===== src/rtl/mem_ctrl.sv =====
// mem_ctrl: byte-serial RAM controller shared by instruction fetch and the
// MEM stage. Loads, stores and fetches are split into 1/2/4 byte RAM
// accesses; the RAM returns read data one cycle after the address.
module mem_ctrl (
   input  logic        clk_in,
   input  logic        rst_in,
   input  logic        rdy_in,
   input  logic        if_req,
   input  logic [31:0] if_addr,
   output logic        if_done,
   output logic [31:0] if_inst,
   input  logic        mem_req,
   input  logic        mem_wr_req,
   input  logic [1:0]  mem_len,
   input  logic [31:0] mem_addr,
   input  logic [31:0] mem_wdata,
   output logic        mem_done,
   output logic [31:0] mem_rdata,
   input  logic        flush_in,
   input  logic [7:0]  ram_din,
   output logic [7:0]  ram_dout,
   output logic [31:0] ram_a,
   output logic        ram_wr
);

   localparam int unsigned AW = 32;
   localparam int unsigned DW = 32;
   localparam int unsigned BW = 8;
   localparam int unsigned CW = 3;

   typedef enum logic [1:0] {
      IDLE,
      IF_RD,
      MEM_RD,
      MEM_WR
   } state_e;

   state_e        state_q, state_d;
   logic [CW-1:0] cnt_q, cnt_d;
   logic [CW-1:0] nbytes_q, nbytes_d;
   logic [AW-1:0] addr_q, addr_d;
   logic [AW-1:0] ram_a_q, ram_a_d;
   logic [DW-1:0] wdata_q, wdata_d;
   logic [DW-1:0] data_q, data_d;
   logic [DW-1:0] if_inst_q, if_inst_d;
   logic [DW-1:0] mem_rdata_q, mem_rdata_d;

   logic [AW-1:0] issue_addr;
   logic [DW-1:0] capt_word;
   logic [DW-1:0] rd_word;

   // Address of the byte issued this cycle; cnt_q counts bytes already issued.
   assign issue_addr = addr_q + AW'(cnt_q);

   // Byte arriving now belongs to the previously issued address (cnt_q - 1).
   assign capt_word = data_q | (DW'(ram_din) << {2'(cnt_q - CW'(1)), 3'b000});

   // Completed read word: collected bytes plus the final byte still on ram_din.
   assign rd_word = data_q | (DW'(ram_din) << {2'(nbytes_q - CW'(1)), 3'b000});

   // State and datapath registers; rdy_in gating is folded into the _d logic.
   always_ff @(posedge clk_in or posedge rst_in) begin
      if (rst_in) begin
         state_q     <= IDLE;
         cnt_q       <= '0;
         nbytes_q    <= '0;
         addr_q      <= '0;
         ram_a_q     <= '0;
         wdata_q     <= '0;
         data_q      <= '0;
         if_inst_q   <= '0;
         mem_rdata_q <= '0;
      end else begin
         state_q     <= state_d;
         cnt_q       <= cnt_d;
         nbytes_q    <= nbytes_d;
         addr_q      <= addr_d;
         ram_a_q     <= ram_a_d;
         wdata_q     <= wdata_d;
         data_q      <= data_d;
         if_inst_q   <= if_inst_d;
         mem_rdata_q <= mem_rdata_d;
      end
   end

   // Arbitration, byte sequencing and completion; a paused cycle keeps all state.
   always_comb begin
      state_d     = state_q;
      cnt_d       = cnt_q;
      nbytes_d    = nbytes_q;
      addr_d      = addr_q;
      ram_a_d     = ram_a_q;
      wdata_d     = wdata_q;
      data_d      = data_q;
      if_inst_d   = if_inst_q;
      mem_rdata_d = mem_rdata_q;
      if_done     = 1'b0;
      mem_done    = 1'b0;
      if_inst     = if_inst_q;
      mem_rdata   = mem_rdata_q;
      ram_a       = ram_a_q;
      ram_dout    = '0;
      ram_wr      = 1'b0;

      if (rdy_in) begin
         case (state_q)
            IDLE: begin
               if (mem_req) begin
                  state_d = mem_wr_req ? MEM_WR : MEM_RD;
                  addr_d  = mem_addr;
                  wdata_d = mem_wdata;
                  cnt_d   = '0;
                  data_d  = '0;
                  case (mem_len)
                     2'b00:   nbytes_d = CW'(1);
                     2'b01:   nbytes_d = CW'(2);
                     default: nbytes_d = CW'(4);
                  endcase
               end else if (if_req && !flush_in) begin
                  state_d  = IF_RD;
                  addr_d   = if_addr;
                  cnt_d    = '0;
                  data_d   = '0;
                  nbytes_d = CW'(4);
               end
            end

            IF_RD, MEM_RD: begin
               if ((state_q == IF_RD) && flush_in) begin
                  state_d = IDLE;
               end else if (cnt_q == nbytes_q) begin
                  state_d = IDLE;
                  if (state_q == IF_RD) begin
                     if_done   = 1'b1;
                     if_inst   = rd_word;
                     if_inst_d = rd_word;
                  end else begin
                     mem_done    = 1'b1;
                     mem_rdata   = rd_word;
                     mem_rdata_d = rd_word;
                  end
               end else begin
                  ram_a   = issue_addr;
                  ram_a_d = issue_addr;
                  cnt_d   = cnt_q + CW'(1);
                  if (cnt_q != '0) begin
                     data_d = capt_word;
                  end
               end
            end

            MEM_WR: begin
               if (cnt_q == nbytes_q) begin
                  state_d  = IDLE;
                  mem_done = 1'b1;
               end else begin
                  ram_a    = issue_addr;
                  ram_a_d  = issue_addr;
                  ram_dout = BW'(wdata_q >> {cnt_q[1:0], 3'b000});
                  ram_wr   = 1'b1;
                  cnt_d    = cnt_q + CW'(1);
               end
            end

            default: state_d = IDLE;
         endcase
      end
   end

endmodule


===== config.mk =====
export PLATFORM = ihp-sg13g2
export DESIGN_NAME = mem_ctrl
export DESIGN_NICKNAME = d
export VERILOG_FILES = /design/src/rtl/mem_ctrl.sv
export SDC_FILE = /design/constraint.sdc
export NUM_CORES = 1
export LEC_CHECK = 0
export ABC_AREA = 0
export BUFFER_PORTS_ARGS = -buffer_cell sg13g2_buf_2
export CORE_ASPECT_RATIO = 0.75
export CORE_UTILIZATION = 41
export CTS_CLUSTER_DIAMETER = 30
export CTS_CLUSTER_SIZE = 8
export DETAILED_ROUTE_END_ITERATION = 8
export GPL_TIMING_DRIVEN = 0
export PLACE_DENSITY = 0.68
export SYNTH_ARGS = -nofsm -noshare
export SYNTH_HDL_FRONTEND = slang
export SYNTH_SLANG_ARGS = --single-unit

===== constraint.sdc =====
create_clock -name clk_in -period 5.75 [get_ports clk_in]
set_clock_uncertainty 0.2 [all_clocks]
set_input_delay 0.2875 -clock clk_in [delete_from_list [all_inputs] [get_ports clk_in]]
set_output_delay 0.2875 -clock clk_in [all_outputs]
set_load 0.02 [all_outputs]

==> flow_summary_export.csv, run 1 <==
group,metric,value,unit
status,status,"complete, but fails checks",
status,violations,"max-fanout violations",
clock_network,cts_buffer_depth,3,
global_route,track_usage,0.0980,
global_route,grt_pass1_vias,8633,
cells_and_area,areaGrowthSynthToFinish,30.6,%
power_and_ir_drop,p_sw,1.65,mW
power_and_ir_drop,p_int,4.41,mW
floorplanning,ios,220,
yosys,syn_avg_cell_area,20.0,um^2
worst_setup_path,crit_required,5.26,ns
worst_setup_path,max_stage_delay,0.30,ns
worst_setup_path,cp_max_fo,8,
clock_network,clkSlewWorstSetupHoldPaths,0.03,ns
yosys,synth-simple-area-share,0.124,
global_route,antenna_found_initial,0,
power_and_ir_drop,pwr-share-comb,0.313,
cells_and_area,final_cell_mix,"buf_2 (233), dfrbpq_1 (200), buf_1 (121), mux2_1 (104)",
min_path,hp-class,"input pin to register",
routing,dr.first_iter.drc_count,470,
power_and_ir_drop,leakage,1400,nW
floorplanning,n_tap_cell,0,
yosys,ys_types,35,
run,maxCapViolCount,0,
routing,routedWlPerCell,33.5,um
cells_and_area,fillers,2272,
timing,hold_viol,0,
timing,maxClockFrequency,355,MHz
clock_network,htree_levels,5,
global_route,gr-total-overflow,0,
global_route,grt_pass1_wl,66100,um
timing,fin_ws,2.93,ns
floorplanning,core-area,42700,um^2
timing,final_max_slew_viol_count,0,
yosys,yosysSeqAreaShare,0.549,
cells_and_area,drive_gt1_frac,0.240,
worst_setup_path,cp_slowest_cell,"buf_1",
routing,metal3_wirelength,20700,um
placed_design,dpl.cell_count,1191,
cells_and_area,final_cell_area,23300,um^2
timing,rsz0062_at_grt,"false",
routing,vias,8071,
floorplanning,die_h,216,um
timing,whs,0.0152,ns
worst_setup_path,crit_type,"register to primary output",
yosys,syn_nets,1007,
worst_setup_path,crit_start,"cnt_q[0]$_DFFE_PP0P_",
cells_and_area,multi_input_area,6720,um^2
power_and_ir_drop,switching_share,0.272,
min_path,hold_start,"ram_din[7]",
yosys,synth_comb_area_leader,"simple AND/OR/NAND/NOR gates",
cells_and_area,area.sequential,9800,um^2
placed_design,portBuffers,209,
yosys,yosys_warnings,1,
cells_and_area,diodes,0,
timing,worst_pin_slew,0.438,ns
cells_and_area,layout.nets,1440,
floorplanning,die_width,276,um
routing,first_pass_iters,4,
worst_setup_path,rr_startpoint,"cnt_q[0]$_DFFE_PP0P_",
global_route,grt_max_degree,17,
worst_setup_path,crit_arrival,2.33,ns
timing,setup_viol,0,
clock_network,worstSkewPairLatency,0.37,ns
routing,final_antenna_net_count,0,
floorplanning,die_area,59600,um^2
power_and_ir_drop,vdd_ir_drop_max,2180,uV
clock_network,cts-root-buf,"buf_8",
placed_design,place_hpwl,34000,um
timing,fin_crit_sh,0.490,
power_and_ir_drop,powerDensity,260,nW/um^2
yosys,synth_seq_cells,200,
clock_network,cts_tree,"done",
yosys,synth_mux_area_frac,0.123,
clock_network,cts_setup_buffers,0,
timing,drv_fanout,1,
routing,wl_metal4,526,um
floorplanning,initial_core_util,0.418,
yosys,synth-main-ff-cell,"dfrbpq_1",
power_and_ir_drop,seqPwrFrac,0.478,
yosys,synth_compound_area_frac,0.0992,
timing,final.setup.tns,0,ns
clock_network,cts-resized-gates,0,
cells_and_area,layout_commonest_cell,"buf_2",
yosys,synth-xor-area-share,0.0301,
routing,wl_metal2,23400,um
placed_design,post_dp_cell_area,20400,um^2
placed_design,pre_cts_slack,3.29,ns
yosys,netlist_area,17900,um^2
routing,drc,0,
power_and_ir_drop,p_clk_frac,0.209,
worst_setup_path,crit_chain,"buf_8, buf_1, xor2_1, nor3_2, nand2_2, nor2_2, buf_8, buf_1, mux2_1, buf_2",
routing,totalWireLength,44600,um
cells_and_area,fin_cells,1333,
clock_network,cts_buffers,49,
placed_design,gp_congestion,0.558,
floorplanning,row_count,47,
worst_setup_path,cp-start-kind,"register",
timing,slew_headroom,0.825,
routing,vias_per_cell,6.05,
clock_network,clock_sinks,200,
yosys,syn_inst,894,
timing,post-route-min-period,2.82,ns
worst_setup_path,end_kind,"primary output",
-- Yosys cell counts, types with 6 or more instances --
library cell | count | area (um^2)
xor2_1 | 11 | 160
nor4_1 | 12 | 131
and2_1 | 8 | 72.6
a21oi_1 | 85 | 771
a21o_1 | 35 | 445
buf_2 | 24 | 218
inv_1 | 40 | 218
nand3_1 | 19 | 172
buf_8 | 15 | 354
dfrbpq_1 | 200 | 9800
nand4_1 | 20 | 218
nor3_1 | 11 | 99.8
mux4_1 | 8 | 305
nor2_1 | 46 | 334
xnor2_1 | 26 | 377
nor2b_1 | 42 | 381
nand2_1 | 50 | 363
and4_1 | 6 | 87.1
mux2_1 | 104 | 1890
buf_4 | 9 | 131
buf_1 | 33 | 240
o21ai_1 | 53 | 481
-- state kept, by name, summed over array words and instances, names as in the netlist --
name / cells
addr_q: 32
wdata_q: 32
cnt_q: 3
data_q: 32
mem_rdata_q: 32
ram_a_q: 32
if_inst_q: 32
nbytes_q: 3
state_q: 2
-- routing by layer --
layer | track usage | vias up | part of all wire
Metal4 | 0 | 0 | 0.012
Metal2 | 0.236 | 3820 | 0.52
Metal5 | 0 | - | 0
Metal3 | 0.164 | 122 | 0.46
Metal1 | - | 4129 | -
-- critical path, delay by kind of cell, from the launching register on --
| family | cells | cell delay [ns] |
|---|---|---|
| multiplexers | 1 | 0.25 |
| flip-flops | 1 | 0.19 |
| XOR/XNOR | 1 | 0.13 |
| AND/OR/NAND/NOR | 3 | 0.55 |
| buffers and inverters | 5 | 0.84 |
-- worst paths after layout --
check                                                 end  slack [ns]  depth (start not counted)
worst max-delay path                        mem_rdata[26]        2.93                         10
worst min-delay path                data_q[7]$_DFFE_PP0P_        0.02                          3
worst max register to register  mem_rdata_q[27]$_DFF_PP0_        3.58                          9
worst min register to register     data_q[12]$_DFFE_PP0P_        0.09                          2
max in group asynchronous         wdata_q[17]$_DFFE_PP0P_        4.34                          7
min in group asynchronous       mem_rdata_q[28]$_DFF_PP0_        0.38                          4
-- what timing repair did --
action | CTS | global route
hold endpoints to repair | 63 | 0
endpoints found under the setup margin | 0 | 0
hold buffers | 85 | 0
-- stage by stage --
step	util	power, mW
finish	0.546	6.06
global route	0.546	6.31
CTS	0.546	6.07
detailed placement	0.477	4.76
global placement	0.462	4.69
floorplan	-	4.09
-- power by group through the flow --
stage / Clock, mW / Sequential (mW) / Combinational [mW]
detailed placement: 0 / 2.91 / 1.85
finish: 1.27 / 2.90 / 1.89
global placement: 0 / 2.93 / 1.76
global route: 1.33 / 2.93 / 2.05
floorplan: 0 / 2.87 / 1.22
CTS: 1.27 / 2.90 / 1.90
-- kinds of logic (layout without fill, tap and decap cells) --
kind of cell	after synthesis	in the layout
AO/OA/AOI/OAI	179	179
flip-flops	200	200
multiplexers	112	112
AND/OR/NAND/NOR	241	241
XOR/XNOR	37	37
buffers and inverters	125	564
-- layout make-up --
| cell class | count | area share |
|---|---|---|
| plain buffers | 85 | 0.0481 |
| flip-flops and latches | 200 | 0.420 |
| inverters | 40 | 0.00933 |
| clock buffers | 49 | 0.0645 |
| repair buffers | 382 | 0.168 |
| multi-input cells | 569 | 0.288 |
| clock inverters | 8 | 0.00187 |
(Power assumes the default switching activity.)
==> run 2: changes to the inputs <==
Settings changed: ABC_AREA 0 to 1, PLACE_DENSITY 0.68 to 0.71.
Clock period 5.75 ns to 2.25 ns, I/O delays scaled along.
==> flow_summary_export.csv, run 2 <==
group,metric,value,unit
clock_network,worstSkewPairLatency,0.38,ns
placed_design,gp_congestion,0.571,
cells_and_area,drive_gt1_frac,0.235,
timing,setup_viol,63,
yosys,netlist_area,17100,um^2
worst_setup_path,end_kind,"primary output",
timing,slew_headroom,0.822,
worst_setup_path,cp-start-kind,"register",
cells_and_area,areaGrowthSynthToFinish,47.4,%
timing,final_max_slew_viol_count,0,
floorplanning,initial_core_util,0.418,
worst_setup_path,cp_slowest_cell,"dfrbpq_2",
clock_network,cts-root-buf,"buf_8",
timing,rsz0062_at_grt,"true",
clock_network,clkSlewWorstSetupHoldPaths,0.03,ns
yosys,yosysSeqAreaShare,0.572,
global_route,grt_pass1_vias,9595,
yosys,synth_largest_area_cell,"dfrbpq_1",
routing,drc,0,
floorplanning,row_count,46,
global_route,track_usage,0.106,
placed_design,portBuffers,218,
floorplanning,ios,220,
timing,post-route-min-period,3.14,ns
routing,routedWlPerCell,30.6,um
placed_design,pre_cts_slack,-0.920,ns
power_and_ir_drop,leakage,1220,nW
yosys,syn_avg_cell_area,17.1,um^2
routing,vias_per_cell,5.92,
floorplanning,die_width,271,um
yosys,yosys-top-cells-count,"dfrbpq_1 (200), o21ai_1 (166), inv_1 (142)",
yosys,syn_nets,1114,
placed_design,dpl.cell_count,1300,
worst_setup_path,crit_chain,"nand2_2, o21ai_1, nand2_1, nand2_2, nand4_1, buf_4, nor3_2, nand4_1, buf_2, nor3_2, nand4_1, buf_2, nor3_2, nand3_1, buf_2, nor2_2, nand3_1, nand3_1, a21oi_1, a21o_1, buf_8",
run,maxCapViolCount,0,
routing,dr.first_iter.drc_count,571,
worst_setup_path,crit_arrival,2.83,ns
status,violations,"max-fanout violations, negative setup slack",
clock_network,htree_levels,5,
routing,final_antenna_net_count,0,
cells_and_area,final_cell_mix,"buf_2 (203), buf_1 (202), dfrbpq_1 (196), o21ai_1 (166), inv_1 (139)",
global_route,grt_pass1_wl,70600,um
routing,first_pass_iters,5,
worst_setup_path,max_stage_delay,0.20,ns
floorplanning,n_tap_cell,0,
global_route,grt_max_degree,17,
yosys,synth_seq_cells,200,
clock_network,clock_sinks,200,
floorplanning,die_h,212,um
placed_design,post_dp_cell_area,19700,um^2
cells_and_area,layout_commonest_cell,"buf_2",
power_and_ir_drop,powerDensity,668,nW/um^2
timing,hold_viol,0,
placed_design,place_hpwl,34100,um
status,status,"complete, but fails checks",
cells_and_area,layout.nets,1691,
min_path,hp-class,"input pin to register",
power_and_ir_drop,vdd_ir_drop_max,15400,uV
worst_setup_path,crit_required,1.94,ns
yosys,synth_area_leaders,"dfrbpq_1 (57%), mux2_1 (9.3%), o21ai_1 (8.8%), nand2_1 (5.0%), inv_1 (4.5%)",
routing,totalWireLength,48400,um
clock_network,cts_buffer_depth,3,
cells_and_area,final_cell_area,25200,um^2
routing,vias,9376,
worst_setup_path,cp_max_fo,4,
timing,fin_crit_sh,1.40,
yosys,syn_inst,1001,
global_route,gr-total-overflow,0,
cells_and_area,fin_cells,1584,
timing,maxClockFrequency,318,MHz
timing,worst_pin_slew,0.448,ns
floorplanning,die_area,57500,um^2
yosys,synth-main-ff-cell,"dfrbpq_1",
clock_network,cts_buffers,49,
worst_setup_path,crit_type,"register to primary output",
global_route,antenna_found_initial,0,
floorplanning,core-area,41000,um^2
clock_network,cts_tree,"done",
cells_and_area,diodes,0,
yosys,yosys_warnings,1,
timing,drv_fanout,1,
yosys,ys_types,24,
timing,fin_ws,-0.892,ns
yosys,synth_top_area_share,0.572,
yosys,yosysMostFrequentCell,"dfrbpq_1",
==> run 2: cell count changes in the layout (fill, tap and decap cells not counted), sizes merged, moves of 17 or more <==
cell         before  now
a21o             35    3
o21ai            53  166
inv              48  150
a21oi            85   63
nand2            51  124
nor2             49   30
nand3            19   64
nand2b            5   35
buf             431  516
xnor2            26    5
dlygate4sd3      85  110
nor2b            42    1
nor4             17    0
==> run 2: path summary, 6_finish.rpt <==
path	startpoint	endpoint	slack (ns)	cells past startpoint
max in group asynchronous	rst_in	if_inst_q[12]$_DFF_PP0_	1.04	7
hold / removal	flush_in	ram_a_q[23]$_DFF_PP0_	0.05	6
setup / recovery	addr_q[0]$_DFFE_PP0P_	ram_a[28]	-0.89	21
min in group asynchronous	rst_in	wdata_q[31]$_DFFE_PP0P_	0.10	4
setup reg to reg	addr_q[0]$_DFFE_PP0P_	ram_a_q[22]$_DFF_PP0_	-0.70	28
hold reg to reg	addr_q[11]$_DFFE_PP0P_	addr_q[11]$_DFFE_PP0P_	0.09	2
==> run 2: per-layer routing <==
layer,GRT usage,routed length [um],part of all wire,vias to the layer above
Metal2,0.245,23900,0.49,4406
Metal3,0.183,22500,0.46,323
Metal1,-,-,-,4637
Metal5,0,49,0.0010,-
Metal4,0.00202,1990,0.041,10
==> run 2: critical path: cells and delay by family (launching register included) <==
kind	cells	cell delay (ns)
flops	1	0.20
compound gates	3	0.33
simple gates	13	1.35
buf+inv	5	0.58
==> run 2: cell type report <==
type	instances	area (um^2)
Sequential cell	200	9810
Multi-Input combinational cell	608	6280
Inverter	142	818
Clock inverter	8	43.5
Clock buffer	49	1500
Buffer	46	539
Timing Repair Buffer	531	6250
Fill cell	1985	15700
==> run 2: what timing repair did <==
item	4_1_cts	5_1_grt
hold buffers	110	0
setup buffers	113	94
resized for setup	87	95
pin swaps	20	25
endpoints found under the setup margin	113	127
endpoints found under the hold margin	118	0
==> run 2: power breakdown <==
| group | switching [mW] | internal (mW) |
|---|---|---|
| logic | 3.36 | 2.73 |
| clock network | 1.14 | 2.12 |
| registers | 0.443 | 7.07 |
==> run 2: metrics by stage <==
step | utilization | power (mW) | setup TNS (ns) | hold slack, ns
floorplan | - | 10.3 | -2.46 | 0.0119
global placement | 0.467 | 11.9 | -160.03 | 0.0802
detailed placement | 0.481 | 12.2 | -20.84 | 0.0814
CTS | 0.588 | 16.0 | -28.08 | 0.00647
global route | 0.616 | 17.6 | -32.51 | 0.0555
finish | 0.616 | 16.9 | -21.14 | 0.0515
==> run 2: cell families after synthesis <==
logic type / after synthesis / synth area share
AND/OR/NAND/NOR: 272 / 0.132
AO/OA/AOI/OAI: 242 / 0.130
flip-flops: 200 / 0.572
buffers and inverters: 193 / 0.0679
multiplexers: 88 / 0.0932
XOR/XNOR: 6 / 0.00508
==> run 3: changes to the inputs <==
Settings changed: CORE_ASPECT_RATIO 0.75 to 0.8.
==> flow_summary_export.csv, run 3 (synthesis results as in run 2) <==
group,metric,value,unit
cells_and_area,diodes,0,
status,violations,"max-fanout violations, negative setup slack",
timing,final_max_slew_viol_count,0,
timing,maxClockFrequency,315,MHz
routing,first_pass_iters,5,
clock_network,cts-root-buf,"buf_8",
cells_and_area,final_cell_mix,"buf_2 (218), dfrbpq_1 (197), o21ai_1 (166), buf_1 (144), inv_1 (141)",
power_and_ir_drop,p_sw,4.69,mW
timing,worst_pin_slew,0.457,ns
global_route,grt_pass1_vias,9324,
power_and_ir_drop,pwr-share-comb,0.329,
timing,fin_crit_sh,1.41,
worst_setup_path,max_stage_delay,0.22,ns
timing,setup_viol,49,
power_and_ir_drop,leakage,1240,nW
clock_network,htree_levels,5,
floorplanning,die_area,57400,um^2
cells_and_area,drive_gt1_frac,0.230,
routing,drc,0,
timing,slew_headroom,0.818,
clock_network,cts_tree,"done",
clock_network,clock_sinks,200,
routing,vias,8984,
power_and_ir_drop,p_int,11.3,mW
cells_and_area,areaGrowthSynthToFinish,39.5,%
clock_network,cts_buffer_depth,3,
global_route,grt_pass1_wl,68400,um
routing,totalWireLength,45800,um
power_and_ir_drop,powerDensity,670,nW/um^2
worst_setup_path,cp-start-kind,"register",
routing,final_antenna_net_count,0,
timing,post-route-min-period,3.17,ns
placed_design,post_dp_cell_area,19700,um^2
routing,vias_per_cell,5.95,
min_path,hp-class,"input pin to register",
floorplanning,die_width,264,um
worst_setup_path,cp_max_fo,6,
routing,dr.first_iter.drc_count,554,
floorplanning,die_h,218,um
global_route,gr-total-overflow,0,
floorplanning,row_count,47,
worst_setup_path,crit_arrival,2.86,ns
cells_and_area,utilization,0.590,
global_route,antenna_found_initial,0,
timing,rsz0062_at_grt,"true",
worst_setup_path,crit_required,1.94,ns
worst_setup_path,crit_chain,"nor2_2, o21ai_1, nand2_1, nand2_2, nand4_1, buf_4, nor3_2, nand4_1, nor3_2, nand4_1, buf_2, nor3_2, nand3_1, buf_2, nor2_2, nand2_1, nand2_1, nand3_1, a21oi_1, a21o_1, buf_4",
placed_design,gp_congestion,0.561,
placed_design,portBuffers,218,
run,maxCapViolCount,0,
worst_setup_path,end_kind,"primary output",
floorplanning,initial_core_util,0.423,
cells_and_area,final_cell_area,23900,um^2
timing,drv_fanout,1,
cells_and_area,layout_commonest_cell,"buf_2",
floorplanning,ios,220,
worst_setup_path,crit_type,"register to primary output",
clock_network,clkSlewWorstSetupHoldPaths,0.03,ns
global_route,track_usage,0.103,
timing,fin_ws,-0.920,ns
status,status,"complete, but fails checks",
clock_network,cts_buffers,49,
floorplanning,n_tap_cell,0,
power_and_ir_drop,seqPwrFrac,0.468,
power_and_ir_drop,switching_share,0.293,
global_route,grt_max_degree,17,
floorplanning,core-area,40500,um^2
clock_network,worstSkewPairLatency,0.37,ns
power_and_ir_drop,vdd_ir_drop_max,13500,uV
routing,routedWlPerCell,30.3,um
power_and_ir_drop,p_clk_frac,0.203,
placed_design,place_hpwl,33900,um
cells_and_area,layout.nets,1617,
timing,final.setup.tns,-18.58,ns
worst_setup_path,cp_slowest_cell,"dfrbpq_2",
timing,hold_viol,0,
run 3: cell count changes in the layout (fill, tap and decap cells not counted), sizes merged:
cell and change:
buf -74
run 3: critical path: cells and delay by family (launching register included):
kind	cells	cell delay [ns]
AND/OR/NAND/NOR	14	1.49
AO/OA/AOI/OAI	3	0.28
flip-flops	1	0.22
buffers and inverters	4	0.49
run 3: layout make-up:
class / instances / area (um^2)
inverters: 142 / 789
repair buffers: 456 / 5030
multi-input cells: 608 / 6270
plain buffers: 47 / 457
clock buffers: 49 / 1500
clock inverters: 8 / 43.5
flip-flops and latches: 200 / 9800
fillers: 2088 / 16600
run 3: per-stage QoR:
step	setup WS (ns)	power (mW)	hold WS (ns)	instances
5_1_grt	-1.18	16.7	0.0468	1510
4_1_cts	-0.792	15.7	0.0117	1492
3_5_place_dp	-0.899	12.2	0.0811	1300
3_3_place_gp	-0.834	12.0	0.0790	1219
2_1_floorplan	-0.206	10.3	0.0119	1001
6_report	-0.920	16.0	0.0533	1510
run 3: layer usage:
metal,wire (um),part of all wire,track usage,vias to the layer above
Metal1,-,-,-,4491
Metal2,22600,0.49,0.238,4247
Metal3,21800,0.47,0.179,244
Metal4,1430,0.031,0.000821,2
Metal5,19,0.00041,0,-
run 3: power by group through the flow:
stage          sequential (mW)  clock, mW  combinational (mW)
3_5_place_dp              7.51          0                4.69
2_1_floorplan             7.40          0                2.88
4_1_cts                   7.47       3.26                5.01
6_report                  7.49       3.25                5.26
5_1_grt                   7.59       3.40                5.74
3_3_place_gp              7.51          0                4.45
run 3: what timing repair did:
item                                    CTS  global route
hold buffers                            110             0
pin swaps                                13            21
resized for setup                        51            50
endpoints found under the hold margin   116             0
setup buffers                            30            29
endpoints found under the setup margin  113           116
run 3: final timing paths:
kind / from / end / slack (ns) / cells after the start
worst min-delay path: if_req / state_q[0]$_DFFE_PP0P_ / 0.05 / 6
worst min register to register: addr_q[21]$_DFFE_PP0P_ / addr_q[21]$_DFFE_PP0P_ / 0.09 / 2
min in group asynchronous: rst_in / ram_a_q[9]$_DFF_PP0_ / 0.13 / 4
max in group asynchronous: rst_in / addr_q[8]$_DFFE_PP0P_ / 1.03 / 7
worst max-delay path: cnt_q[1]$_DFFE_PP0P_ / ram_a[28] / -0.92 / 21
worst max register to register: cnt_q[1]$_DFFE_PP0P_ / ram_a_q[29]$_DFF_PP0_ / -0.53 / 19
